`src/rtl/regfile_port_sched_if.sv`:
```
// Bundle of the operand-read, two writeback and register-file pin groups
// that the port scheduler arbitrates between.
interface regfile_port_sched_if #(
  parameter int DATA_W = 8
);
  logic              rd_valid;
  logic [1:0]        rd_ra;
  logic [1:0]        rd_rb;
  logic              rd_ready;
  logic              rd_done;
  logic [DATA_W-1:0] rd_a;
  logic [DATA_W-1:0] rd_b;

  logic              wb0_valid;
  logic [1:0]        wb0_reg;
  logic [DATA_W-1:0] wb0_data;
  logic              wb0_ready;

  logic              wb1_valid;
  logic [1:0]        wb1_reg;
  logic [DATA_W-1:0] wb1_data;
  logic              wb1_ready;

  logic              rf_load1;
  logic              rf_load2;
  logic [1:0]        rf_r1;
  logic [1:0]        rf_r2;
  logic [DATA_W-1:0] rf_in1;
  logic [DATA_W-1:0] rf_in2;
  logic [DATA_W-1:0] rf_out1;
  logic [DATA_W-1:0] rf_out2;

  modport slave (
    input  rd_valid, rd_ra, rd_rb,
    input  wb0_valid, wb0_reg, wb0_data,
    input  wb1_valid, wb1_reg, wb1_data,
    input  rf_out1, rf_out2,
    output rd_ready, rd_done, rd_a, rd_b,
    output wb0_ready, wb1_ready,
    output rf_load1, rf_load2, rf_r1, rf_r2, rf_in1, rf_in2
  );

  modport master (
    output rd_valid, rd_ra, rd_rb,
    output wb0_valid, wb0_reg, wb0_data,
    output wb1_valid, wb1_reg, wb1_data,
    output rf_out1, rf_out2,
    input  rd_ready, rd_done, rd_a, rd_b,
    input  wb0_ready, wb1_ready,
    input  rf_load1, rf_load2, rf_r1, rf_r2, rf_in1, rf_in2
  );
endinterface

```
`src/rtl/regfile_port_sched.sv`:
```
// Shares the two address-shared register-file ports between one operand
// reader and two writeback sources, per cycle either reading or writing.
module regfile_port_sched #(
  parameter int WR_STREAK_MAX = 3,
  parameter int DATA_W        = 8
) (
  input  logic               clk,
  input  logic               rst,
  regfile_port_sched_if.slave bus
);

  typedef enum logic [1:0] {
    CYC_IDLE  = 2'd0,
    CYC_READ  = 2'd1,
    CYC_WRITE = 2'd2
  } cyc_t;

  localparam logic [3:0] STREAK_MAX = 4'(WR_STREAK_MAX);

  cyc_t              cyc;
  logic              hazard;
  logic              conflict;
  logic              any_wb;

  logic [3:0]        streak_p0;
  logic              rr_p0;
  logic              vld_p1;
  logic [DATA_W-1:0] rd_a_p1;
  logic [DATA_W-1:0] rd_b_p1;

  function automatic logic src_match(input logic [1:0] ra,
                                     input logic [1:0] rb,
                                     input logic [1:0] wr);
    return (ra == wr) || (rb == wr);
  endfunction

  always_comb begin
    any_wb   = bus.wb0_valid || bus.wb1_valid;
    conflict = bus.wb0_valid && bus.wb1_valid && (bus.wb0_reg == bus.wb1_reg);
    hazard   = bus.rd_valid &&
               ((bus.wb0_valid && src_match(bus.rd_ra, bus.rd_rb, bus.wb0_reg)) ||
                (bus.wb1_valid && src_match(bus.rd_ra, bus.rd_rb, bus.wb1_reg)));

    // A waiting read wins outright when nobody writes, or once the write
    // streak is exhausted and none of its sources is still being written.
    cyc = CYC_IDLE;
    if (rst) begin
      cyc = CYC_IDLE;
    end else if (bus.rd_valid &&
                 (!any_wb || ((streak_p0 == STREAK_MAX) && !hazard))) begin
      cyc = CYC_READ;
    end else if (any_wb) begin
      cyc = CYC_WRITE;
    end
  end

  always_comb begin
    bus.rd_ready  = 1'b0;
    bus.wb0_ready = 1'b0;
    bus.wb1_ready = 1'b0;
    bus.rf_load1  = 1'b0;
    bus.rf_load2  = 1'b0;
    bus.rf_r1     = 2'd0;
    bus.rf_r2     = 2'd0;
    bus.rf_in1    = '0;
    bus.rf_in2    = '0;

    case (cyc)
      CYC_READ: begin
        bus.rd_ready = 1'b1;
        bus.rf_r1    = bus.rd_ra;
        bus.rf_r2    = bus.rd_rb;
      end
      CYC_WRITE: begin
        if (bus.wb0_valid && bus.wb1_valid && !conflict) begin
          bus.wb0_ready = 1'b1;
          bus.wb1_ready = 1'b1;
          bus.rf_load1  = 1'b1;
          bus.rf_r1     = bus.wb0_reg;
          bus.rf_in1    = bus.wb0_data;
          bus.rf_load2  = 1'b1;
          bus.rf_r2     = bus.wb1_reg;
          bus.rf_in2    = bus.wb1_data;
        end else if ((conflict && rr_p0) || (!conflict && !bus.wb0_valid)) begin
          // Only wb1 goes: either it is the favoured side of a same-register
          // collision, or it is the lone requester.
          bus.wb1_ready = 1'b1;
          bus.rf_load1  = 1'b1;
          bus.rf_r1     = bus.wb1_reg;
          bus.rf_in1    = bus.wb1_data;
        end else begin
          bus.wb0_ready = 1'b1;
          bus.rf_load1  = 1'b1;
          bus.rf_r1     = bus.wb0_reg;
          bus.rf_in1    = bus.wb0_data;
        end
      end
      default: begin
      end
    endcase
  end

  // Stage p0 -> p1: streak/round-robin bookkeeping and operand capture.
  always_ff @(posedge clk) begin
    if (rst) begin
      streak_p0 <= 4'd0;
      rr_p0     <= 1'b0;
      vld_p1    <= 1'b0;
      rd_a_p1   <= '0;
      rd_b_p1   <= '0;
    end else begin
      vld_p1 <= (cyc == CYC_READ);
      if (cyc == CYC_READ) begin
        rd_a_p1 <= bus.rf_out1;
        rd_b_p1 <= bus.rf_out2;
      end
      if ((cyc == CYC_WRITE) && conflict) begin
        rr_p0 <= ~rr_p0;
      end
      if (!bus.rd_valid || (cyc == CYC_READ)) begin
        streak_p0 <= 4'd0;
      end else if ((cyc == CYC_WRITE) && (streak_p0 != STREAK_MAX)) begin
        streak_p0 <= streak_p0 + 4'd1;
      end
    end
  end

  assign bus.rd_done = vld_p1;
  assign bus.rd_a    = rd_a_p1;
  assign bus.rd_b    = rd_b_p1;

endmodule

```
`src/flat_wrapper.sv`:
```
// flat-port wrapper written by rule: the top's interface ports become plain ports
module regfile_port_sched_flat 
#(
  parameter int WR_STREAK_MAX = 3,
  parameter int DATA_W        = 8
)
  (clk, rst, bus_rd_valid, bus_rd_ra, bus_rd_rb, bus_wb0_valid, bus_wb0_reg, bus_wb0_data, bus_wb1_valid, bus_wb1_reg, bus_wb1_data, bus_rf_out1, bus_rf_out2, bus_rd_ready, bus_rd_done, bus_rd_a, bus_rd_b, bus_wb0_ready, bus_wb1_ready, bus_rf_load1, bus_rf_load2, bus_rf_r1, bus_rf_r2, bus_rf_in1, bus_rf_in2);
  regfile_port_sched_if #(.DATA_W(DATA_W)) bus_i ();
  input  logic clk;
  input  logic rst;
  input wire logic [$bits(bus_i.rd_valid)-1:0] bus_rd_valid;
  input wire logic [$bits(bus_i.rd_ra)-1:0] bus_rd_ra;
  input wire logic [$bits(bus_i.rd_rb)-1:0] bus_rd_rb;
  input wire logic [$bits(bus_i.wb0_valid)-1:0] bus_wb0_valid;
  input wire logic [$bits(bus_i.wb0_reg)-1:0] bus_wb0_reg;
  input wire logic [$bits(bus_i.wb0_data)-1:0] bus_wb0_data;
  input wire logic [$bits(bus_i.wb1_valid)-1:0] bus_wb1_valid;
  input wire logic [$bits(bus_i.wb1_reg)-1:0] bus_wb1_reg;
  input wire logic [$bits(bus_i.wb1_data)-1:0] bus_wb1_data;
  input wire logic [$bits(bus_i.rf_out1)-1:0] bus_rf_out1;
  input wire logic [$bits(bus_i.rf_out2)-1:0] bus_rf_out2;
  output wire logic [$bits(bus_i.rd_ready)-1:0] bus_rd_ready;
  output wire logic [$bits(bus_i.rd_done)-1:0] bus_rd_done;
  output wire logic [$bits(bus_i.rd_a)-1:0] bus_rd_a;
  output wire logic [$bits(bus_i.rd_b)-1:0] bus_rd_b;
  output wire logic [$bits(bus_i.wb0_ready)-1:0] bus_wb0_ready;
  output wire logic [$bits(bus_i.wb1_ready)-1:0] bus_wb1_ready;
  output wire logic [$bits(bus_i.rf_load1)-1:0] bus_rf_load1;
  output wire logic [$bits(bus_i.rf_load2)-1:0] bus_rf_load2;
  output wire logic [$bits(bus_i.rf_r1)-1:0] bus_rf_r1;
  output wire logic [$bits(bus_i.rf_r2)-1:0] bus_rf_r2;
  output wire logic [$bits(bus_i.rf_in1)-1:0] bus_rf_in1;
  output wire logic [$bits(bus_i.rf_in2)-1:0] bus_rf_in2;
  assign bus_i.rd_valid = bus_rd_valid;
  assign bus_i.rd_ra = bus_rd_ra;
  assign bus_i.rd_rb = bus_rd_rb;
  assign bus_i.wb0_valid = bus_wb0_valid;
  assign bus_i.wb0_reg = bus_wb0_reg;
  assign bus_i.wb0_data = bus_wb0_data;
  assign bus_i.wb1_valid = bus_wb1_valid;
  assign bus_i.wb1_reg = bus_wb1_reg;
  assign bus_i.wb1_data = bus_wb1_data;
  assign bus_i.rf_out1 = bus_rf_out1;
  assign bus_i.rf_out2 = bus_rf_out2;
  assign bus_rd_ready = bus_i.rd_ready;
  assign bus_rd_done = bus_i.rd_done;
  assign bus_rd_a = bus_i.rd_a;
  assign bus_rd_b = bus_i.rd_b;
  assign bus_wb0_ready = bus_i.wb0_ready;
  assign bus_wb1_ready = bus_i.wb1_ready;
  assign bus_rf_load1 = bus_i.rf_load1;
  assign bus_rf_load2 = bus_i.rf_load2;
  assign bus_rf_r1 = bus_i.rf_r1;
  assign bus_rf_r2 = bus_i.rf_r2;
  assign bus_rf_in1 = bus_i.rf_in1;
  assign bus_rf_in2 = bus_i.rf_in2;
  regfile_port_sched #(.WR_STREAK_MAX(WR_STREAK_MAX), .DATA_W(DATA_W)) u_core (.clk(clk), .rst(rst), .bus(bus_i));
endmodule
```
`config.mk`:
```
export PLATFORM = ihp-sg13g2
export DESIGN_NAME = regfile_port_sched_flat
export DESIGN_NICKNAME = d
export VERILOG_FILES = /design/src/rtl/regfile_port_sched_if.sv /design/src/rtl/regfile_port_sched.sv /design/src/flat_wrapper.sv
export SDC_FILE = /design/constraint.sdc
export NUM_CORES = 1
export LEC_CHECK = 0
export ABC_AREA = 1
export BUFFER_PORTS_ARGS = -buffer_cell sg13g2_buf_2
export CORE_MARGIN = 20
export CORE_UTILIZATION = 50
export DETAILED_ROUTE_END_ITERATION = 6
export PLACE_DENSITY = 0.89
export SETUP_SLACK_MARGIN = 0.02
export SLEW_MARGIN = 20
export SYNTH_ARGS = -nofsm -noshare
export SYNTH_HDL_FRONTEND = slang
export SYNTH_SLANG_ARGS = --single-unit
```
`constraint.sdc`:
```
create_clock -name clk -period 2.28 [get_ports clk]
set_clock_uncertainty 0.1 [all_clocks]
set_input_delay 0.342 -clock clk [delete_from_list [all_inputs] [get_ports clk]]
set_output_delay 0.342 -clock clk [all_outputs]
set_load 0.05 [all_outputs]
```
==> reports/metrics.yaml, run 1 <==
cts_buffers: 5
viasPerCell: 4.518
clkTransAtPathRegs_ns: 0.04
vias: 1378
maxCapViolCount: 0
taps: 0
post_cts_resized: 0
ys_ff_latch: 22
r2r_setup_slack_ns: 0.59
synth_cells: 186
crit_path_frequent_cell: "nand2_1"
cellLeakagePower_nw: 101.0
drtIter0Drc: 37
period_minus_slack_ns: 1.962
grt_max_degree: 9
critPathLaunch: "bus_wb0_reg[1]"
dpl.hpwl_um: 5290
ys_seq_area_share_pct: 42.13
die_x_um: 111.5
cts_setup_buffers: 0
hold_viol_final: 0
gp_congestion: 0.6011
ctsRootBufferMaster: "buf_4"
final_cell_mix: "86 x buf_2, 29 x inv_1, 28 x nand2_1"
min_path_type: "input port to register"
slowest_stage: "nand3_1"
finalWirelength_um: 6102
wl_per_cell_um: 20.01
num_rows: 18
first_pass_iters: 4
tns_ns: 0
cts_buffer_depth: 2
grt_pass1_vias: 1445
drv_fanout: 0
drive_gt1_share_pct: 39.67
core_region_area_um2: 4834
worstMarginPinSlew_ns: 0.2494
synth_warnings: 1
area_delta_synth_final_pct: 39.15
clock_latency_ns: 0.19
ys_types: 22
max_stage_delay_ns: 0.26
start_util_pct: 52.93
grt_pass1_wl_um: 9208
cts.htree.levels: 2
die_area_um2: 12440
ctsHoldBuffers: 0
pwr_density_cell_nw_per_um2: 245.6
antenna_cells: 0
globalRouteTotalUtil_pct: 6.883
crit_chain: "buf_2 -> xnor2_1 -> nand2_1 -> nand2_1 -> nand2_1 -> nand3_1 -> nand3_1 -> buf_1 -> a21oi_1 -> buf_2"
worstRegToRegCells: 10
drc: 0
port_buffers: 86
reg2reg_from: "u_core.streak_p0[1]"
final_common_cell: "buf_2"
status: "finished, final reports clean"
cts_tree: "built"
ant_nets: 0
crit_end: "bus_rf_in1[6]"
cp.required_ns: 1.84
critPathLaunchType: "input port"
avgSynthCellArea_um2: 13.75
reg2reg_to: "u_core.bus.rd_b[1]"
fin_cells: 305
setup_viol: 0
ir_drop_uv: 1129
path_class: "input port to output port"
endpoint_kind: "output port"
nets: 350
critPathArrivalTime_ns: 1.52
io_pins: 87
antenna_found_initial: 0
clock_sinks: 22
grt-ovfl-total: 0
fmax_mhz: 509.7
placed_cells: 298
cp_max_fo: 8
synthesis.area_um2: 2558
power_mw: 0.8741
die_h_um: 111.5
holdWs_ns: 0.1982
slew_headroom_pct: 90.06
rsz0062_at_grt: "false"
finalMaxSlewViolations: 0
fin_crit_sh_pct: 86.05
==> sequential cells by signal, summed over array words and instances (netlist names) <==
register and flops:
u_core.bus.rd_done 1, u_core.rr_p0 1, u_core.streak_p0 4, u_core.bus.rd_b 8
u_core.bus.rd_a 8
==> where the power goes <==
group          total (mW)  internal [mW]  switching, mW
sequential          0.538          0.535        0.00315
clock               0.165         0.0833         0.0814
combinational       0.171         0.0603          0.111
==> synth_stat cells, drive strengths merged <==
cell     n  share of area (%)
inv     30                6.9
nand3b   1               0.50
nand2   50                 17
nor2b   11                3.9
a21oi   12                4.5
buf      4                3.1
nand3    4                1.4
o21ai   20                7.1
nand4    1               0.43
tiehi    1               0.28
xor2     1               0.57
xnor2   10                5.7
nor3     2               0.71
nand2b   1               0.57
dfrbpq  22                 42
nor2    16                5.0
==> per-stage QoR <==
stage,cell area (um^2),setup slack (ns),util [%]
after floorplan,2711,0.2750,-
after global placement,3476,0.3266,71.92
after detailed placement,3476,0.2917,71.92
after CTS,3560,0.2907,73.65
after global routing,3560,0.1723,73.65
final,3560,0.3180,73.65
==> routing by layer <==
| layer | GRT usage, % | vias up | wire (um) | part of all wire, % |
|---|---|---|---|---|
| Metal5 | 0 | - | 0 | 0 |
| Metal4 | 0 | 0 | 39 | 0.64 |
| Metal3 | 10.91 | 9 | 2746 | 45 |
| Metal2 | 17.47 | 565 | 3315 | 54 |
| Metal1 | - | 804 | - | - |
==> area by class of cell <==
| class | count | area, um^2 |
|---|---|---|
| fillers | 235 | 1274 |
| multi-input cells | 129 | 1217 |
| flip-flops and latches | 22 | 1078 |
| repair buffers | 95 | 845.5 |
| inverters | 30 | 176.0 |
| tie cells | 22 | 159.7 |
| clock buffers | 5 | 72.58 |
| clock inverters | 2 | 10.89 |
==> how the worst min path moves through the flow <==
stage / startpoint / cells past startpoint / end
floorplan: u_core.streak_p0[1] / 2 / u_core.streak_p0[1]
global placement: u_core.bus.rd_a[5] / 2 / u_core.bus.rd_a[5]
detailed placement: u_core.bus.rd_b[0] / 2 / u_core.bus.rd_b[0]
CTS: rst / 2 / u_core.bus.rd_done
global route: rst / 2 / u_core.bus.rd_done
finish: rst / 2 / u_core.bus.rd_done
==> kinds of logic (layout without fill, tap and decap cells) <==
logic type | count (synthesis) | in the layout | share of synthesized area (%)
AND/OR/NAND/NOR | 86 | 86 | 29.79
XOR/XNOR | 11 | 11 | 6.241
AO/OA/AOI/OAI | 32 | 32 | 11.56
other | 1 | 22 | 0.2837
buffers and inverters | 34 | 132 | 10.00
flip-flops | 22 | 22 | 42.13
==> worst max-delay path, delay by kind of cell <==
kind	cells	cell delay (ns)
AND/OR/NAND/NOR	5	0.53
AO/OA/AOI/OAI	1	0.09
XOR/XNOR	1	0.10
buffers and inverters	3	0.45
Note: power is estimated with default switching activity, not from simulation.
==> run 2: changes to the inputs <==
--- a/config.mk
+++ b/config.mk
@@ -5,12 +5,12 @@
 export SDC_FILE = /design/constraint.sdc
 export NUM_CORES = 1
 export LEC_CHECK = 0
-export ABC_AREA = 1
+export ABC_AREA = 0
 export BUFFER_PORTS_ARGS = -buffer_cell sg13g2_buf_2
 export CORE_MARGIN = 20
-export CORE_UTILIZATION = 50
+export CORE_UTILIZATION = 29
 export DETAILED_ROUTE_END_ITERATION = 6
-export PLACE_DENSITY = 0.89
+export PLACE_DENSITY = 0.54
 export SETUP_SLACK_MARGIN = 0.02
 export SLEW_MARGIN = 20
 export SYNTH_ARGS = -nofsm -noshare
==> reports/metrics.yaml, run 2 <==
status: "finished, final reports clean"
post_cts_resized: 0
endpoint_kind: "output port"
synth_comb_area_leader: "simple AND/OR/NAND/NOR gates"
grt-ovfl-total: 0
critPathArrivalTime_ns: 1.48
power.switching_mw: 0.2162
finalWirelength_um: 7283
start_util_pct: 30.75
path_class: "input port to output port"
synth_warnings: 1
swShare_pct: 23.32
use_metal2_pct: 11.49
synth-compound-area-share_pct: 2.613
ctsRootBufferMaster: "buf_4"
crit_chain: "buf_2 -> xnor2_1 -> a22oi_1 -> nand2b_1 -> and3_1 -> buf_1 -> mux2_1 -> buf_2"
io_pins: 87
taps: 0
synthesis.area_um2: 3119
grt_pass1_wl_um: 11250
core_region_area_um2: 10140
drv_fanout: 0
die_area_um2: 20650
critPathLaunch: "bus_wb0_reg[1]"
antenna_cells: 0
tns_ns: 0
avgSynthCellArea_um2: 15.99
cp_max_fo: 7
synthTopCellsByArea: "dfrbpq_1 35%, mux2_1 17%, nor2b_1 12%"
first_pass_iters: 4
min_path_type: "input port to register"
cts.htree.levels: 2
power_mw: 0.9270
final_common_cell: "buf_2"
ctsHoldBuffers: 0
num-fill-cells: 667
num_rows: 26
ir_drop_uv: 1527
stdcell_area_um2: 4097
vias: 1589
cts_tree: "built"
fin_crit_sh_pct: 84.40
die_h_um: 143.7
synth_top_area_cell: "dfrbpq_1"
ys_seq_area_share_pct: 34.56
fmax_mhz: 519.6
ys_types: 27
drive_gt1_share_pct: 33.23
cts_buffers: 5
hold_viol_final: 0
die_x_um: 143.7
synth_xor_area_share_pct: 6.516
clock_latency_ns: 0.19
clock_sinks: 22
p_int_mw: 0.7105
metal3_usage_pct: 8.673
comb_power_share_pct: 23.2
seq_power_share_pct: 58.2
holdWs_ns: 0.2172
cellLeakagePower_nw: 393.5
maxCapViolCount: 0
crit_path_frequent_cell: "buf_2"
fin_ws_ns: 0.3556
critPathLaunchType: "input port"
cts_buffer_depth: 2
ys_ff_latch: 22
synth-simple-area-share_pct: 28.33
ys.flop_type: "dfrbpq_1"
grt_max_degree: 9
drtIter0Drc: 62
area_delta_synth_final_pct: 31.36
wl_per_cell_um: 23.05
hold_start: "rst"
synthTopCellsByCount: "40 x nor2b_1, 30 x mux2_1, 22 x dfrbpq_1, 22 x inv_1, 13 x xnor2_1"
p_clk_share_pct: 18.6
placed_cell_area_um2: 4013
grt_pass1_vias: 1832
nets: 361
reg2reg_from: "u_core.streak_p0[0]"
globalRouteTotalUtil_pct: 4.969
slew_headroom_pct: 90.46
grtUsagemetal4_pct: 0
gp_congestion: 0.5642
cp.required_ns: 1.84
synth_top_area_share_pct: 34.56
synth.most_common_cell: "nor2b_1"
drc: 0
clkTransAtPathRegs_ns: 0.04
slowest_stage: "buf_1"
finalMaxSlewViolations: 0
port_buffers: 86
cts_setup_buffers: 0
viasPerCell: 5.028
dpl.hpwl_um: 6147
dp_slack_ns: 0.3394
max_stage_delay_ns: 0.21
grt-busiest-layer: "Metal2"
synth.area.mux_share_pct: 17.45
pwr_density_cell_nw_per_um2: 226.3
antenna_found_initial: 0
setup_viol: 0
final_cell_mix: "88 x buf_2, 40 x nor2b_1, 30 x mux2_1"
period_minus_slack_ns: 1.924
ant_nets: 0
worstMarginPinSlew_ns: 0.2392
rsz0062_at_grt: "false"
synth_cells: 195
run 2: changes by cell type after synthesis, moves of 9 or more:
cell	previous run	this run
nor4_1	0	9
nor2_1	13	4
o21ai_1	20	0
mux2_1	0	30
nand2_2	22	0
nor2b_1	11	40
nand2_1	28	3
a21oi_1	11	1
run 2: power groups by stage:
stage,Clock [mW],Sequential [mW],Combinational (mW)
global route,0.195,0.540,0.232
CTS,0.182,0.539,0.216
global placement,0,0.547,0.215
detailed placement,0,0.547,0.216
finish,0.173,0.540,0.215
floorplan,0,0.561,0.138
run 2: metal layers:
layer	routed length [um]	vias up
Metal2	3790	700
Metal3	3473	8
Metal5	0	-
Metal1	-	881
Metal4	19	0
run 2: per-stage QoR:
step	std cells	utilization (%)
3_5_place_dp	309	39.57
3_3_place_gp	309	39.57
4_1_cts	316	40.39
6_report	316	40.39
5_1_grt	316	40.39
2_1_floorplan	216	-
run 2: area by class of cell:
type,instances,area (um^2),area share (%)
tie,22,159.7,3.897
inverter,22,119.8,2.923
clock buffer,5,72.58,1.771
timing repair buffer,108,943.5,23.03
clock inverter,2,10.89,0.2657
multi-input combinational,135,1713,41.81
sequential,22,1078,26.31
run 2: worst paths after layout:
kind,end,slack (ns),cells past startpoint
max,bus_rf_r2[1],0.36,8
min,u_core.bus.rd_done,0.22,2
max reg2reg,u_core.bus.rd_b[2],0.65,7
min reg2reg,u_core.streak_p0[3],0.23,2
run 2: logic make-up (layout without fill, tap and decap cells):
group,count (synthesis),count (layout)
other,1,22
and+or+nand+nor,84,84
buffers and inverters,37,137
xor gates and xnor gates,14,14
DFF,22,22
muxes,30,30
AOI/OAI and AO/OA,7,7
run 2: critical path, delay by kind of cell:
| kind | cells | cell delay (ns) |
|---|---|---|
| AO/OA/AOI/OAI | 1 | 0.10 |
| XOR/XNOR | 1 | 0.10 |
| buffers and inverters | 3 | 0.43 |
| multiplexers | 1 | 0.21 |
| AND/OR/NAND/NOR | 2 | 0.30 |
==> run 3: changes to the inputs <==
--- a/config.mk
+++ b/config.mk
@@ -10,7 +10,7 @@
 export CORE_MARGIN = 20
 export CORE_UTILIZATION = 29
 export DETAILED_ROUTE_END_ITERATION = 6
-export PLACE_DENSITY = 0.54
+export PLACE_DENSITY = 0.56
 export SETUP_SLACK_MARGIN = 0.02
 export SLEW_MARGIN = 20
 export SYNTH_ARGS = -nofsm -noshare
==> constraint.sdc (replaced) <==
create_clock -name clk -period 1.65 [get_ports clk]
set_clock_uncertainty 0.1 [all_clocks]
set_input_delay 0.2475 -clock clk [delete_from_list [all_inputs] [get_ports clk]]
set_output_delay 0.2475 -clock clk [all_outputs]
set_load 0.05 [all_outputs]
==> reports/metrics.yaml, run 3 (synthesized netlist as in run 2, its figures left out) <==
grtUsagemetal4_pct: 0
die_h_um: 143.7
cts_buffer_depth: 2
ant_nets: 0
finalWirelength_um: 7481
finalMaxSlewViolations: 0
path_class: "register to output port"
max_stage_delay_ns: 0.20
clock_sinks: 22
grt-busiest-layer: "Metal2"
taps: 0
pwr_density_cell_nw_per_um2: 300.5
start_util_pct: 30.75
cts.htree.levels: 2
antenna_cells: 0
setup_viol: 0
globalRouteTotalUtil_pct: 4.899
cp_max_fo: 8
antenna_found_initial: 0
num-fill-cells: 667
cts_tree: "built"
ir_drop_uv: 2531
grt-ovfl-total: 0
final_cell_mix: "83 x buf_2, 39 x nor2b_1, 30 x mux2_1"
gp_congestion: 0.5253
power_mw: 1.307
nets: 373
r2r_setup_slack_ns: 0.26
crit_chain: "and2_2 -> a21oi_2 -> nor2b_2 -> and3_2 -> buf_8 -> mux2_1 -> buf_4"
critPathArrivalTime_ns: 1.22
drive_gt1_share_pct: 36.59
period_minus_slack_ns: 1.570
io_pins: 87
area_delta_synth_final_pct: 39.50
ctsRootBufferMaster: "buf_4"
cts_buffers: 5
die_area_um2: 20650
core_region_area_um2: 10140
drtIter0Drc: 77
crit_family: "simple AND/OR/NAND/NOR gates"
port_buffers: 86
clkTransAtPathRegs_ns: 0.05
worstMarginPinSlew_ns: 0.1926
maxCapViolCount: 0
hold_viol_final: 0
cp_num_buf_inv: 2
placed_cells: 315
grt_max_degree: 9
drc: 0
drv_fanout: 0
die_x_um: 143.7
wl_per_cell_um: 22.81
endpoint_kind: "output port"
rsz0062_at_grt: "true"
fin_crit_sh_pct: 95.13
slew_headroom_pct: 92.32
grt_pass1_vias: 1746
num_rows: 26
cp.required_ns: 1.30
clock_latency_ns: 0.19
metal3_usage_pct: 7.216
fmax_mhz: 637.1
use_metal2_pct: 13.07
fin_cells: 328
viasPerCell: 4.918
min_path_type: "input port to register"
slowest_stage: "dfrbpq_2"
grt_pass1_wl_um: 11150
status: "finished, final reports clean"
vias: 1613
first_pass_iters: 4
critPathLaunchType: "register"
dpl.hpwl_um: 6349
final_common_cell: "buf_2"
cellLeakagePower_nw: 382.0
[run 3: cell count changes in the layout (fill, tap and decap cells not counted), moves of 2 or more]
cell      previous run  this run
buf_1               20        23
buf_4                5        13
dfrbpq_2             0         2
buf_8                0         6
dfrbpq_1            22        20
buf_2               88        83
[run 3: final timing paths]
path	startpoint	end	cells after the start
worst max-delay path	u_core.streak_p0[1]	bus_rf_r2[1]	7
worst min-delay path	bus_rd_valid	u_core.streak_p0[3]	3
worst max register to register	u_core.streak_p0[1]	u_core.bus.rd_a[3]	8
worst min register to register	u_core.streak_p0[3]	u_core.streak_p0[3]	2
[run 3: what timing repair did]
| item | in CTS | in global routing |
|---|---|---|
| setup buffers | 0 | 6 |
| endpoints found under the hold margin | 0 | 0 |
| hold buffers | 0 | 0 |
| pin swaps | 1 | 7 |
| endpoints found under the setup margin | 12 | 23 |
| resized for setup | 6 | 20 |
| cloned | 0 | 0 |
[run 3: cell type report]
cell class                      count  area, um^2  area share (%)
Clock buffer                        5       72.58           1.668
Clock inverter                      2       10.89          0.2502
Inverter                           22       119.8           2.752
Multi-Input combinational cell    135        1729           39.74
Sequential cell                    22        1081           24.85
Tie cell                           22       159.7           3.670
Timing Repair Buffer              120        1178           27.06
[run 3: routing by layer]
metal,wire length [um],part of all wire (%),vias to the layer above
Metal5,0,0,-
Metal4,26,0.35,0
Metal3,2926,39,7
Metal2,4528,61,699
Metal1,-,-,907
[run 3: worst min-delay path, delay by kind of cell]
kind / cells / cell delay [ns]
simple gates: 2 / 0.14
buf+inv: 1 / 0.06
[run 3: report_power, final]
group | total [mW] | internal [mW] | switching (mW)
Sequential | 0.746 | 0.741 | 0.00494
Combinational | 0.322 | 0.147 | 0.175
Clock | 0.240 | 0.115 | 0.124
[run 3: metrics by stage]
step	hold WS (ns)	util [%]	TNS, ns	setup WS, ns	cell area [um^2]
after floorplan	0.2019	-	-1.028	-0.1469	3282
after detailed placement	0.2154	40.39	0	0.03592	4097
after CTS	0.1747	41.45	0	0.02212	4204
after global routing	0.1764	42.90	0	0.006445	4351
final	0.1805	42.90	0	0.08036	4351
after global placement	0.2199	40.39	0	0.04778	4097
